$ cat src/rtl/exe_pkg.sv
// Shared definitions for the iterative multiply/divide unit: op encodings,
// FSM states and the per-op latency helper.
package exe_pkg;

    localparam logic [2:0] OP_MUL   = 3'd0;
    localparam logic [2:0] OP_MULH  = 3'd1;
    localparam logic [2:0] OP_MULHU = 3'd2;
    localparam logic [2:0] OP_DIV   = 3'd3;
    localparam logic [2:0] OP_DIVU  = 3'd4;
    localparam logic [2:0] OP_REM   = 3'd5;
    localparam logic [2:0] OP_REMU  = 3'd6;

    typedef enum logic [1:0] {
        IDLE,
        BUSY,
        DONE
    } state_t;

    function automatic logic op_is_div(input logic [2:0] op);
        return (op >= OP_DIV) && (op <= OP_REMU);
    endfunction

    // Cycles from accept edge to out_valid; the final cycle is the sign fix-up.
    function automatic int unsigned op_lat(input logic [2:0] op,
                                           input int unsigned xlen,
                                           input int unsigned unroll);
        return op_is_div(op) ? xlen + 1 : xlen / unroll + 1;
    endfunction

endpackage

$ cat src/rtl/muldiv_datapath.sv
// Shift-add multiplier (UNROLL bits/step) and restoring divider (1 bit/step).
// MULDIV_SIGNED_EN selects two's-complement handling of MULH/DIV/REM.
module muldiv_datapath
    import exe_pkg::*;
#(
    parameter int unsigned XLEN   = 32,
    parameter int unsigned UNROLL = 1
) (
    input  logic            clk,
    input  logic            rst,
    input  logic            load_i,
    input  logic            step_i,
    input  logic [2:0]      op_i,
    input  logic [XLEN-1:0] a_i,
    input  logic [XLEN-1:0] b_i,
    output logic [XLEN-1:0] res_o
);

`ifdef MULDIV_SIGNED_EN
    localparam logic SIGNED_EN = 1'b1;
`else
    localparam logic SIGNED_EN = 1'b0;
`endif

    // acc_q: product high half / partial remainder; lo_q: multiplier / quotient.
    logic [XLEN-1:0] acc_q, lo_q, opnd_q;
    logic            div_q, sel_q, negq_q, negr_q, bzero_q;

    logic            sgn, neg_a, neg_b;
    logic [XLEN-1:0] abs_a, abs_b;

    always_comb begin
        sgn   = SIGNED_EN && (op_i == OP_MULH || op_i == OP_DIV || op_i == OP_REM);
        neg_a = sgn & a_i[XLEN-1];
        neg_b = sgn & b_i[XLEN-1];
        abs_a = neg_a ? -a_i : a_i;
        abs_b = neg_b ? -b_i : b_i;
    end

    logic [XLEN+UNROLL-1:0] partial, sum;
    logic [XLEN:0]          shifted, trial;

    always_comb begin
        partial = '0;
        for (int unsigned i = 0; i < UNROLL; i++) begin
            if (lo_q[i]) partial = partial + ({{UNROLL{1'b0}}, opnd_q} << i);
        end
        sum     = {{UNROLL{1'b0}}, acc_q} + partial;
        shifted = {acc_q, lo_q[XLEN-1]};
        trial   = shifted - {1'b0, opnd_q};
    end

    always_ff @(posedge clk or posedge rst) begin
        if (rst) begin
            acc_q   <= '0;
            lo_q    <= '0;
            opnd_q  <= '0;
            div_q   <= 1'b0;
            sel_q   <= 1'b0;
            negq_q  <= 1'b0;
            negr_q  <= 1'b0;
            bzero_q <= 1'b0;
        end else if (load_i) begin
            acc_q   <= '0;
            lo_q    <= abs_a;
            opnd_q  <= abs_b;
            div_q   <= op_is_div(op_i);
            sel_q   <= (op_i == OP_MULH) || (op_i == OP_MULHU) ||
                       (op_i == OP_REM)  || (op_i == OP_REMU);
            negq_q  <= neg_a ^ neg_b;
            negr_q  <= neg_a;
            bzero_q <= (b_i == '0);
        end else if (step_i) begin
            if (div_q) begin
                if (!trial[XLEN]) begin
                    acc_q <= trial[XLEN-1:0];
                    lo_q  <= {lo_q[XLEN-2:0], 1'b1};
                end else begin
                    acc_q <= shifted[XLEN-1:0];
                    lo_q  <= {lo_q[XLEN-2:0], 1'b0};
                end
            end else begin
                acc_q <= sum[XLEN+UNROLL-1:UNROLL];
                lo_q  <= {sum[UNROLL-1:0], lo_q[XLEN-1:UNROLL]};
            end
        end
    end

    logic [2*XLEN-1:0] prod;
    logic [XLEN-1:0]   quot, rem;

    // Divide-by-zero keeps an all-ones quotient regardless of dividend sign.
    always_comb begin
        prod = {acc_q, lo_q};
        if (negq_q) prod = -prod;
        quot = bzero_q ? '1 : (negq_q ? -lo_q : lo_q);
        rem  = negr_q ? -acc_q : acc_q;
        if (div_q) res_o = sel_q ? rem : quot;
        else       res_o = sel_q ? prod[2*XLEN-1:XLEN] : prod[XLEN-1:0];
    end

endmodule

$ cat src/rtl/exe_muldiv_iter.sv
// Iterative mul/div unit for EXE: handshake FSM, latency counter, tag/result regs.
// MULDIV_SIGNED_EN enables signed MULH/DIV/REM in the datapath.
module exe_muldiv_iter
    import exe_pkg::*;
#(
    parameter int unsigned XLEN   = 32,
    parameter int unsigned UNROLL = 1,
    parameter int unsigned TAG_W  = 5
) (
    input  logic             clk,
    input  logic             rst,
    input  logic             in_valid,
    output logic             in_ready,
    input  logic [2:0]       op,
    input  logic [XLEN-1:0]  a,
    input  logic [XLEN-1:0]  b,
    input  logic [TAG_W-1:0] tag_in,
    input  logic             flush,
    output logic             out_valid,
    input  logic             out_ready,
    output logic [XLEN-1:0]  result,
    output logic [TAG_W-1:0] tag_out
);

    localparam int unsigned CNT_W = $clog2(XLEN + 1);

    state_t             state_q, state_d;
    logic [CNT_W-1:0]   cnt_q, cnt_d;
    logic [TAG_W-1:0]   tag_pend_q, tag_q;
    logic [XLEN-1:0]    result_q, dp_res;
    logic               load, step, fix;

    muldiv_datapath #(
        .XLEN   (XLEN),
        .UNROLL (UNROLL)
    ) u_dp (
        .clk    (clk),
        .rst    (rst),
        .load_i (load),
        .step_i (step),
        .op_i   (op),
        .a_i    (a),
        .b_i    (b),
        .res_o  (dp_res)
    );

    always_comb begin
        state_d = state_q;
        cnt_d   = cnt_q;
        load    = 1'b0;
        step    = 1'b0;
        fix     = 1'b0;
        case (state_q)
            IDLE: if (in_valid) begin
                load    = 1'b1;
                state_d = BUSY;
                cnt_d   = CNT_W'(op_lat(op, XLEN, UNROLL) - 1);
            end
            BUSY: if (cnt_q == '0) begin
                fix     = 1'b1;
                state_d = DONE;
            end else begin
                step    = 1'b1;
                cnt_d   = cnt_q - CNT_W'(1);
            end
            DONE: if (out_ready) state_d = IDLE;
            default: state_d = IDLE;
        endcase
        // Flush overrides accept, completion and drain alike.
        if (flush) begin
            state_d = IDLE;
            cnt_d   = '0;
            load    = 1'b0;
            step    = 1'b0;
            fix     = 1'b0;
        end
    end

    always_ff @(posedge clk or posedge rst) begin
        if (rst) begin
            state_q    <= IDLE;
            cnt_q      <= '0;
            tag_pend_q <= '0;
            tag_q      <= '0;
            result_q   <= '0;
        end else begin
            state_q <= state_d;
            cnt_q   <= cnt_d;
            if (load) tag_pend_q <= tag_in;
            if (fix) begin
                result_q <= dp_res;
                tag_q    <= tag_pend_q;
            end
        end
    end

    assign in_ready  = (state_q == IDLE);
    assign out_valid = (state_q == DONE);
    assign result    = result_q;
    assign tag_out   = tag_q;

endmodule
$ cat config.mk
export PLATFORM = asap7
export DESIGN_NAME = exe_muldiv_iter
export DESIGN_NICKNAME = d
export VERILOG_FILES = /design/src/rtl/exe_pkg.sv /design/src/rtl/muldiv_datapath.sv /design/src/rtl/exe_muldiv_iter.sv
export SDC_FILE = /design/constraint.sdc
export NUM_CORES = 1
export LEC_CHECK = 0
export BUFFER_PORTS_ARGS = -buffer_cell BUFx3_ASAP7_75t_R
export CORE_MARGIN = 2
export CORE_UTILIZATION = 59
export CORNER = WC
export CTS_BUF_LIST = BUFx8_ASAP7_75t_R BUFx16f_ASAP7_75t_R
export DETAILED_ROUTE_END_ITERATION = 6
export PLACE_DENSITY_LB_ADDON = 0.08
export SLEW_MARGIN = 20
export SYNTH_ARGS = -nofsm -noshare
export SYNTH_HDL_FRONTEND = slang
export SYNTH_SLANG_ARGS = --single-unit
export TNS_END_PERCENT = 100
$ cat constraint.sdc
# times in ps, capacitances in fF
create_clock -name clk -period 1090 [get_ports clk]
set_clock_uncertainty 20 [all_clocks]
set_input_delay 163.5 -clock clk [delete_from_list [all_inputs] [get_ports clk]]
set_output_delay 163.5 -clock clk [all_outputs]
set_load 0.5 [all_outputs]
==> results of run 1 <==
-- cell usage in the layout, fill, tap and decap left out, types with 31 or more instances in the layout --
cell type / count
INVx1: 125
TIEHIx1: 149
OA211x2: 70
AND3x1: 40
DFFASRHQNx1: 149
XNOR2x2: 83
AO221x1: 45
OR2x2: 58
NOR2x1: 71
BUFx3: 119
XOR2x2: 31
AND2x2: 141
AO21x1: 117
NAND2x1: 90
OA21x2: 134
OAI21x1: 54
OR3x1: 68
-- registers in the layout (all words and copies together), names as in the netlist --
name          cells
result           32
u_dp.acc_q       32
u_dp.lo_q        32
u_dp.opnd_q      32
cnt_q             6
tag_out           5
tag_pend_q        5
state_q           2
u_dp.bzero_q      1
u_dp.div_q        1
u_dp.sel_q        1
-- final timing paths --
kind / startpoint / end / slack (ps) / cells after the start
worst max register to register: u_dp.acc_q[15] / u_dp.acc_q[0] / 234 / 11
worst max-delay path: u_dp.acc_q[15] / u_dp.acc_q[0] / 234 / 11
worst min-delay path: flush / cnt_q[5] / 49 / 2
min in group asynchronous: rst / tag_pend_q[1] / 63 / 2
max in group asynchronous: rst / u_dp.acc_q[30] / 765 / 3
worst min register to register: result[3] / result[3] / 62 / 1
-- stage by stage --
step / utilization / cells / hold WS, ps
floorplan: - / 1784 / 59.13
global placement: 0.6304 / 1918 / 61.81
detailed placement: 0.6304 / 1918 / 63.04
CTS: 0.6501 / 1950 / 41.20
global route: 0.6520 / 1953 / 43.95
finish: 0.6520 / 1953 / 49.48
-- kinds of logic (layout without fill, tap and decap cells) --
kind of cell               Yosys count  count (layout)
DFF                                149             149
and+or+nand+nor                    529             529
xor gates and xnor gates           124             124
adders and majority gates           32              32
buffers and inverters              266             297
AOI/OAI and AO/OA                  535             535
other                                1             149
-- report_power, final --
part           internal (mW)  leakage (nW)  total, mW  switching [mW]
clock network         0.0908           138      0.151          0.0604
logic                  0.327          2140      0.610           0.281
registers              0.198           353      0.300           0.101
-- worst max-delay path, cell delays in order (launching register included) --
cell and delay, ps:
DFFASRHQNx1 155, INVx1 75, OA211x2 79, OA21x2 41, OA211x2 51, OR3x1 57, AO211x2 44, AOI211x1 22
BUFx2 127, AND2x2 69, XNOR2x1 32, AO21x1 31
-- area by class of cell --
cell class | count | area (um^2)
clock inverter | 13 | 1.225
multi-input combinational | 1220 | 135.7
sequential | 149 | 56.48
inverter | 132 | 5.963
tap | 138 | 4.024
fill | 1996 | 121.5
timing repair buffer | 133 | 12.09
tie | 149 | 6.517
clock buffer | 19 | 5.657
-- per-layer routing --
| metal | vias to the layer above | wire length, um |
|---|---|---|
| M3 | 1297 | 2788 |
| M5 | 6 | 230 |
| M6 | 0 | 0 |
| M7 | - | 0 |
| M2 | 9107 | 1778 |
| M1 | 5886 | - |
| M4 | 177 | 625 |
==> results.tsv, run 1 <==
metric	value	unit
m3_usage	0.2601	
grt.total_usage	0.1217	
power.density	4662	nW/um^2
drc	0	
final_area	227.6	um^2
tns	0	ps
grt_pass1_vias	14730	
slew_headroom	0.2332	
synth_comb_area_leader	compound AO/OA/AOI/OAI gates	
hold_buffers	0	
cts_root_buf	BUFx8	
die_w	22.81	um
htree_levels	4	
synth_seq_area_share	0.2707	
cts_tree	built	
rsz0062_at_grt	no	
slew_viol_final	0	
via_per_inst	8.435	
status	finished clean	
total_power	1.061	mW
m4_usage	0.03090	
tightestPinTransition	245.4	ps
clkTransAtPathRegs	20	ps
cts.repair.resized	0	
period_needed	856.2	ps
grtUsagem2	0.2597	
timing.fmax	1168	MHz
synth_top_area_share	0.2707	
die_height	22.81	um
worstPathArrival	914	ps
synth_xor_area_frac	0.09600	
nNetsFinal	1881	
ys_warn_count	1	
yosysMostFrequentCell	DFFASRHQNx1	
hold_viol	0	
clock-sinks	149	
io_pins	116	
wl_per_cell	2.777	um
synthAdderAreaFrac	0.02082	
synth-simple-area-share	0.2329	
gr-max-usage-layer	M3	
syn_inst	1636	
via_count	16470	
dpl_cell_area	220.1	um^2
diodes	0	
synth.area.top_cells	DFFASRHQNx1, OA21x2, XNOR2x2	
worst_slack	233.8	ps
wl	5424	um
synth.avg_cell_area	0.1276	um^2
drt_first_pass_iters	6	
required	1148	ps
postCtsSetupRepairBufs	0	
die-area	520.1	um^2
yosysTopAreaCell	DFFASRHQNx1	
num_rows	69	
synth_common_cells	DFFASRHQNx1, AND2x2, OA21x2	
preCtsSetupSlack	252.8	ps
synth-seq-cells	149	
drt-initial-drc-count	510	
area_growth	9.075	%
clk_path_buf_depth	2	
ant_nets	0	
path_class	reg2reg	
dp_hpwl	4030	um
cp-start-kind	flop	
drive_gt1_frac	0.4165	
crit_path_end_kind	flop	
coreArea	349.1	um^2
drv_cap	0	
synth_compound_gate_area_share	0.3004	
period_share	0.7855	
setup_viol	0	
synthFlopType	DFFASRHQNx1	
path_max_fanout	32	
ir_worst_vdd	1.747	mV
cts_made_buffers	17	
grt_pass1_wl	8221	um
io_buffers	115	
hold_path_class	in2reg	
p_leak	2629	nW
async_reset_ff_frac	1.000	
initial_core_util	0.5978	
clk_latency	115	ps
gp_congestion	0.6330	
grt_max_degree	67	
ys_types	46	
overflow	0	
syn_area	208.7	um^2
Note: power is estimated with default switching activity, not from simulation.
==> run 2, diff against run 1 <==
--- a/config.mk
+++ b/config.mk
@@ -5,9 +5,10 @@
 export SDC_FILE = /design/constraint.sdc
 export NUM_CORES = 1
 export LEC_CHECK = 0
+export ABC_AREA = 1
 export BUFFER_PORTS_ARGS = -buffer_cell BUFx3_ASAP7_75t_R
 export CORE_MARGIN = 2
-export CORE_UTILIZATION = 59
+export CORE_UTILIZATION = 56
 export CORNER = WC
 export CTS_BUF_LIST = BUFx8_ASAP7_75t_R BUFx16f_ASAP7_75t_R
 export DETAILED_ROUTE_END_ITERATION = 6
==> constraint.sdc (replaced) <==
# times in ps, capacitances in fF
create_clock -name clk -period 770 [get_ports clk]
set_clock_uncertainty 20 [all_clocks]
set_input_delay 115.5 -clock clk [delete_from_list [all_inputs] [get_ports clk]]
set_output_delay 115.5 -clock clk [all_outputs]
set_load 0.5 [all_outputs]
==> run 2 against run 1 <==
  * Non-clock buffer count grew 83
  * Count of clock-buffer cells in the layout unchanged
  * Final cell count is 19% higher
  * Flip-flop and latch count did not move
  * Largest cell class unchanged
  * Sequential power is 26% higher
  * Worst setup slack worse by 180 ps
  * Synthesized cell count rose by 15%
  * Final area is 8.7% higher
==> results.tsv, run 2 <==
metric	value	unit
timing.fmax	1393	MHz
cts_tree	built	
cts_made_buffers	17	
preCtsSetupSlack	70.35	ps
path_max_fanout	29	
clk_path_buf_depth	2	
clock-sinks	149	
slew_headroom	0.1882	
synth_top_area_share	0.2570	
fillers	2233	
postCtsSetupRepairBufs	0	
r2r_cells	14	
synth_common_cells	INVx1, NAND2x1, NOR2x1	
rrSetupSlack	52	ps
r2r_end	u_dp.acc_q[24]	
cts.repair.resized	0	
drt_first_pass_iters	4	
io_pins	116	
synth_compound_gate_area_share	0.3039	
period_needed	717.9	ps
die_w	23.81	um
drv_cap	0	
total_power	1.899	mW
grt.total_usage	0.1189	
multiInputGateArea	142.9	um^2
ant_nets	0	
coreArea	383.2	um^2
clkTransAtPathRegs	20	ps
die-area	566.9	um^2
overflow	0	
layout_commonest_cell	INVx1	
final_util	0.6458	
grt_max_degree	74	
crit_path_end_kind	flop	
dp_hpwl	4486	um
clk_latency	123	ps
synth-seq-cells	149	
wl	5594	um
drive_gt1_frac	0.2225	
synthFlopType	DFFASRHQNx1	
drc	0	
hold_buffers	19	
diodes	0	
io_buffers	115	
tightestPinTransition	259.8	ps
grt_pass1_vias	15320	
synth_comb_area_leader	compound AO/OA/AOI/OAI gates	
mostFrequentLayoutCells	INVx1, NAND2x1, NOR2x1	
cp-start-kind	flop	
worstPathArrival	780	ps
drt-initial-drc-count	430	
r2r-start	u_dp.lo_q[0]	
worst_slack	52.10	ps
final_area	247.4	um^2
ys_warn_count	1	
syn_inst	1882	
hold_path_class	in2async	
via_per_inst	7.458	
area_growth	12.58	%
htree_levels	4	
gp_congestion	0.6504	
slew_viol_final	0	
p_leak	2646	nW
wl_per_cell	2.412	um
setup_viol	0	
nNetsFinal	2241	
synth_xor_area_frac	0.06209	
via_count	17300	
die_height	23.81	um
layout.cells.non_filler	2319	
num_rows	72	
yosysMostFrequentCell	INVx1	
hold_viol	0	
whs	5.197	ps
syn_area	219.8	um^2
required	832	ps
path_class	reg2reg	
async_reset_ff_frac	1.000	
synth-simple-area-share	0.2816	
yosysTopAreaCell	DFFASRHQNx1	
critPathMaxStageDelay	118	ps
crit_path_frequent_cell	NAND2x1	
synth_seq_area_share	0.2570	
initial_core_util	0.5736	
crit_chain	BUFx3, OA21x2, INVx1, NAND2x1, NOR2x1, NAND2x1, NOR2x1, NAND2x1, INVx1, NAND2x1, NAND3x1, AOI21x1, AOI21x1, OAI21x1	
grt_pass1_wl	8434	um
dpl_cell_area	237.4	um^2
tns	0	ps
ir_worst_vdd	3.816	mV
cts_root_buf	BUFx8	
rsz0062_at_grt	no	
power.density	7674	nW/um^2
dp_cells	2251	
synthAdderAreaFrac	0.002455	
status	finished clean	
critPathSlowestCell	DFFASRHQNx1	
synth.area.top_cells	DFFASRHQNx1, NAND2x1, OAI21x1	
seq_area	56.48	um^2
synth.avg_cell_area	0.1168	um^2
ys_types	38	
period_share	0.9323	
## run 2: changes by cell type after synthesis, moves of 31 or more
| cell | delta |
|---|---|
| AOI21x1 | +134 |
| BUFx2 | -31 |
| OR2x2 | -57 |
| OA21x2 | -95 |
| XNOR2x2 | -60 |
| OAI21x1 | +135 |
| INVx1 | +138 |
| AO21x1 | +39 |
| AND2x2 | -64 |
| NOR2x1 | +153 |
| OA211x2 | -58 |
| NAND2x1 | +170 |
## run 2: per-layer routing
| layer | wire, um | share of wire | track usage |
|---|---|---|---|
| M2 | 1982 | 0.35 | 0.2677 |
| M3 | 2790 | 0.50 | 0.2444 |
| M4 | 625 | 0.11 | 0.03321 |
| M5 | 196 | 0.035 | 0.03315 |
| M6 | 0 | 0 | 0 |
| M7 | 0 | 0 | 0 |
## run 2: critical path, delay by kind of cell (launching register included)
| kind | cells | cell delay (ps) |
|---|---|---|
| compound gates | 4 | 138 |
| buf+inv | 3 | 138 |
| flops | 1 | 118 |
| simple gates | 7 | 249 |
## run 2: cells by family after synthesis
| kind of cell | after synthesis |
|---|---|
| compound gates | 601 |
| buf+inv | 371 |
| xor+xnor | 85 |
| flops | 149 |
| simple gates | 672 |
| other cells | 1 |
| fa+ha+maj | 3 |
## run 2: worst max path at each step
stage | slack (ps) | endpoint | cells past startpoint | startpoint
finish | 52 | u_dp.acc_q[24] | 14 | u_dp.lo_q[0]
floorplan | 117 | u_dp.acc_q[25] | 16 | u_dp.lo_q[0]
detailed placement | 70 | u_dp.acc_q[24] | 14 | u_dp.lo_q[0]
CTS | 69 | u_dp.acc_q[24] | 14 | u_dp.lo_q[0]
global placement | 77 | u_dp.acc_q[24] | 14 | u_dp.lo_q[0]
global route | 30 | u_dp.acc_q[24] | 14 | u_dp.lo_q[0]
## run 2: final cells by class
class | count | share of cell area
clock buffer | 19 | 0.02286
tap | 144 | 0.01697
tie | 149 | 0.02634
inverter | 268 | 0.04826
timing repair buffer | 216 | 0.07501
sequential | 149 | 0.2283
clock inverter | 13 | 0.004891
multi-input combinational | 1361 | 0.5774
## run 2: where the power goes
| part | total, mW | switching, mW | internal [mW] |
|---|---|---|---|
| clock | 0.214 | 0.0842 | 0.129 |
| sequential | 0.378 | 0.0964 | 0.282 |
| combinational | 1.31 | 0.760 | 0.545 |
| total | 1.90 | 0.941 | 0.956 |
==> run 3, diff against run 2 <==
--- a/config.mk
+++ b/config.mk
@@ -12,6 +12,7 @@
 export CORNER = WC
 export CTS_BUF_LIST = BUFx8_ASAP7_75t_R BUFx16f_ASAP7_75t_R
 export DETAILED_ROUTE_END_ITERATION = 6
+export GPL_TIMING_DRIVEN = 0
 export PLACE_DENSITY_LB_ADDON = 0.08
 export SLEW_MARGIN = 20
 export SYNTH_ARGS = -nofsm -noshare
==> run 3 against run 2 <==
  * Sequential share of layout area decreased by 0.20 points
  * Via count up 2.6%
  * Non-clock buffer count up 25
  * Fmax down 4.7%
  * Worst setup slack got worse by 35 ps
  * Worst hold slack better by 0.97 ps
  * First-iteration DRC count is 11% lower
  * Critical endpoint is now u_dp.acc_q[28]
  * Largest power group unchanged
==> results.tsv, run 3 (synthesis gave the netlist of run 2 again) <==
metric	value	unit
clk_path_buf_depth	2	
drt_first_pass_iters	4	
hp-start	tag_in[4]	
timing.fmax	1328	MHz
ir_worst_vdd	3.491	mV
layout_commonest_cell	INVx1	
mostFrequentLayoutCells	INVx1, NAND2x1, NOR2x1	
p_leak	2700	nW
wl_m4	713	um
required	834	ps
grt_max_degree	47	
num_rows	72	
preCtsSetupSlack	24.56	ps
cts.repair.resized	0	
die_w	23.81	um
hold_path_class	in2reg	
overflow	0	
setup_viol	0	
status	finished clean	
coreArea	383.2	um^2
io_buffers	115	
clk_latency	123	ps
rsz0062_at_grt	no	
wl_m3	2822	um
via_per_inst	7.580	
drv_cap	0	
path_class	reg2reg	
wl_per_cell	2.530	um
ant_nets	0	
hold_viol	0	
period_share	0.9782	
power.density	7727	nW/um^2
clkTransAtPathRegs	19	ps
nNetsFinal	2266	
initial_core_util	0.5736	
worst_slack	16.76	ps
drt-initial-drc-count	382	
via_count	17750	
die_height	23.81	um
htree_levels	4	
grt.total_usage	0.1251	
tns	0	ps
cts_made_buffers	17	
r2r-start	u_dp.lo_q[31]	
m2_length	2124	um
total_power	1.929	mW
dp_hpwl	4882	um
die-area	566.9	um^2
grt_pass1_vias	15570	
cts_tree	built	
cts_root_buf	BUFx8	
drive_gt1_frac	0.2289	
tightestPinTransition	130.2	ps
path_max_fanout	10	
clock-sinks	149	
diodes	0	
slew_viol_final	0	
gp_congestion	0.6417	
area_growth	13.59	%
period_needed	753.2	ps
cp-start-kind	flop	
worstPathArrival	817	ps
io_pins	116	
crit_path_start	u_dp.lo_q[31]	
slew_headroom	0.5932	
wl	5923	um
crit_path_end_kind	flop	
fillers	2226	
grt_pass1_wl	8799	um
drc	0	
[run 3: cell count changes in the layout (fill, tap and decap cells not counted), sizes merged]
cell | previous run | this run
CKINVDC | 1 | 0
BUF | 235 | 260
INV | 280 | 278
[run 3: metal layers]
metal | vias to the layer above | GRT usage | part of all wire
M1 | 6549 | - | -
M2 | 9753 | 0.2867 | 0.36
M3 | 1291 | 0.2484 | 0.48
M4 | 150 | 0.03705 | 0.12
M5 | 2 | 0.03873 | 0.044
M6 | 0 | 0 | 0
M7 | - | 0 | 0
[run 3: worst paths after layout]
| path | depth (start not counted) | to | slack (ps) |
|---|---|---|---|
| max in group asynchronous | 5 | u_dp.opnd_q[20] | 523 |
| min in group asynchronous | 3 | u_dp.lo_q[5] | 20 |
| min | 2 | tag_pend_q[4] | 6 |
| max reg2reg | 16 | u_dp.acc_q[28] | 17 |
| min reg2reg | 1 | result[26] | 62 |
| max | 16 | u_dp.acc_q[28] | 17 |
[run 3: cell type report]
type                            instances  area (um^2)  area share
Tie cell                              149        6.517     0.02611
Clock inverter                         10       0.7436    0.002979
Sequential cell                       149        56.48      0.2263
Tap cell                              144        4.199     0.01682
Multi-Input combinational cell       1361        142.9      0.5723
Inverter                              268        11.88     0.04760
Buffer                                103        8.573     0.03434
Clock buffer                           19        5.657     0.02266
Timing Repair Buffer                  138        12.71     0.05093
[run 3: metrics by stage]
step	std cells	area, um^2	hold WS [ps]	utilization
after floorplan	2030	226.3	58.59	-
after global placement	2289	240.5	61.86	0.6277
after detailed placement	2292	241.8	62.27	0.6310
after CTS	2322	248.3	1.016	0.6479
after global routing	2341	249.6	0.3471	0.6515
final	2341	249.6	6.164	0.6515
[run 3: critical path, cell delays in order (launching register included)]
cell	delay, ps
DFFASRHQNx1	91
INVx1	49
NOR2x1	45
FAx1	62
INVx1	40
NOR2x1	25
OAI21x1	27
OAI21x1	53
NAND2x1	27
AOI21x1	31
OAI21x1	49
NAND2x2	48
BUFx6f	51
NAND2x1	23
AOI21x1	22
OAI21x1	26
NAND2x2	20
[run 3: where the power goes]
group          switching (mW)  internal (mW)  leakage, nW
combinational           0.792          0.561         2240
clock                  0.0811          0.127          134
sequential             0.0828          0.282          327
[run 3: repair_timing]
action                                  CTS  global route
hold endpoints to repair                 31            17
setup buffers                             0             2
hold buffers                              1            17
endpoints found under the setup margin    0             1
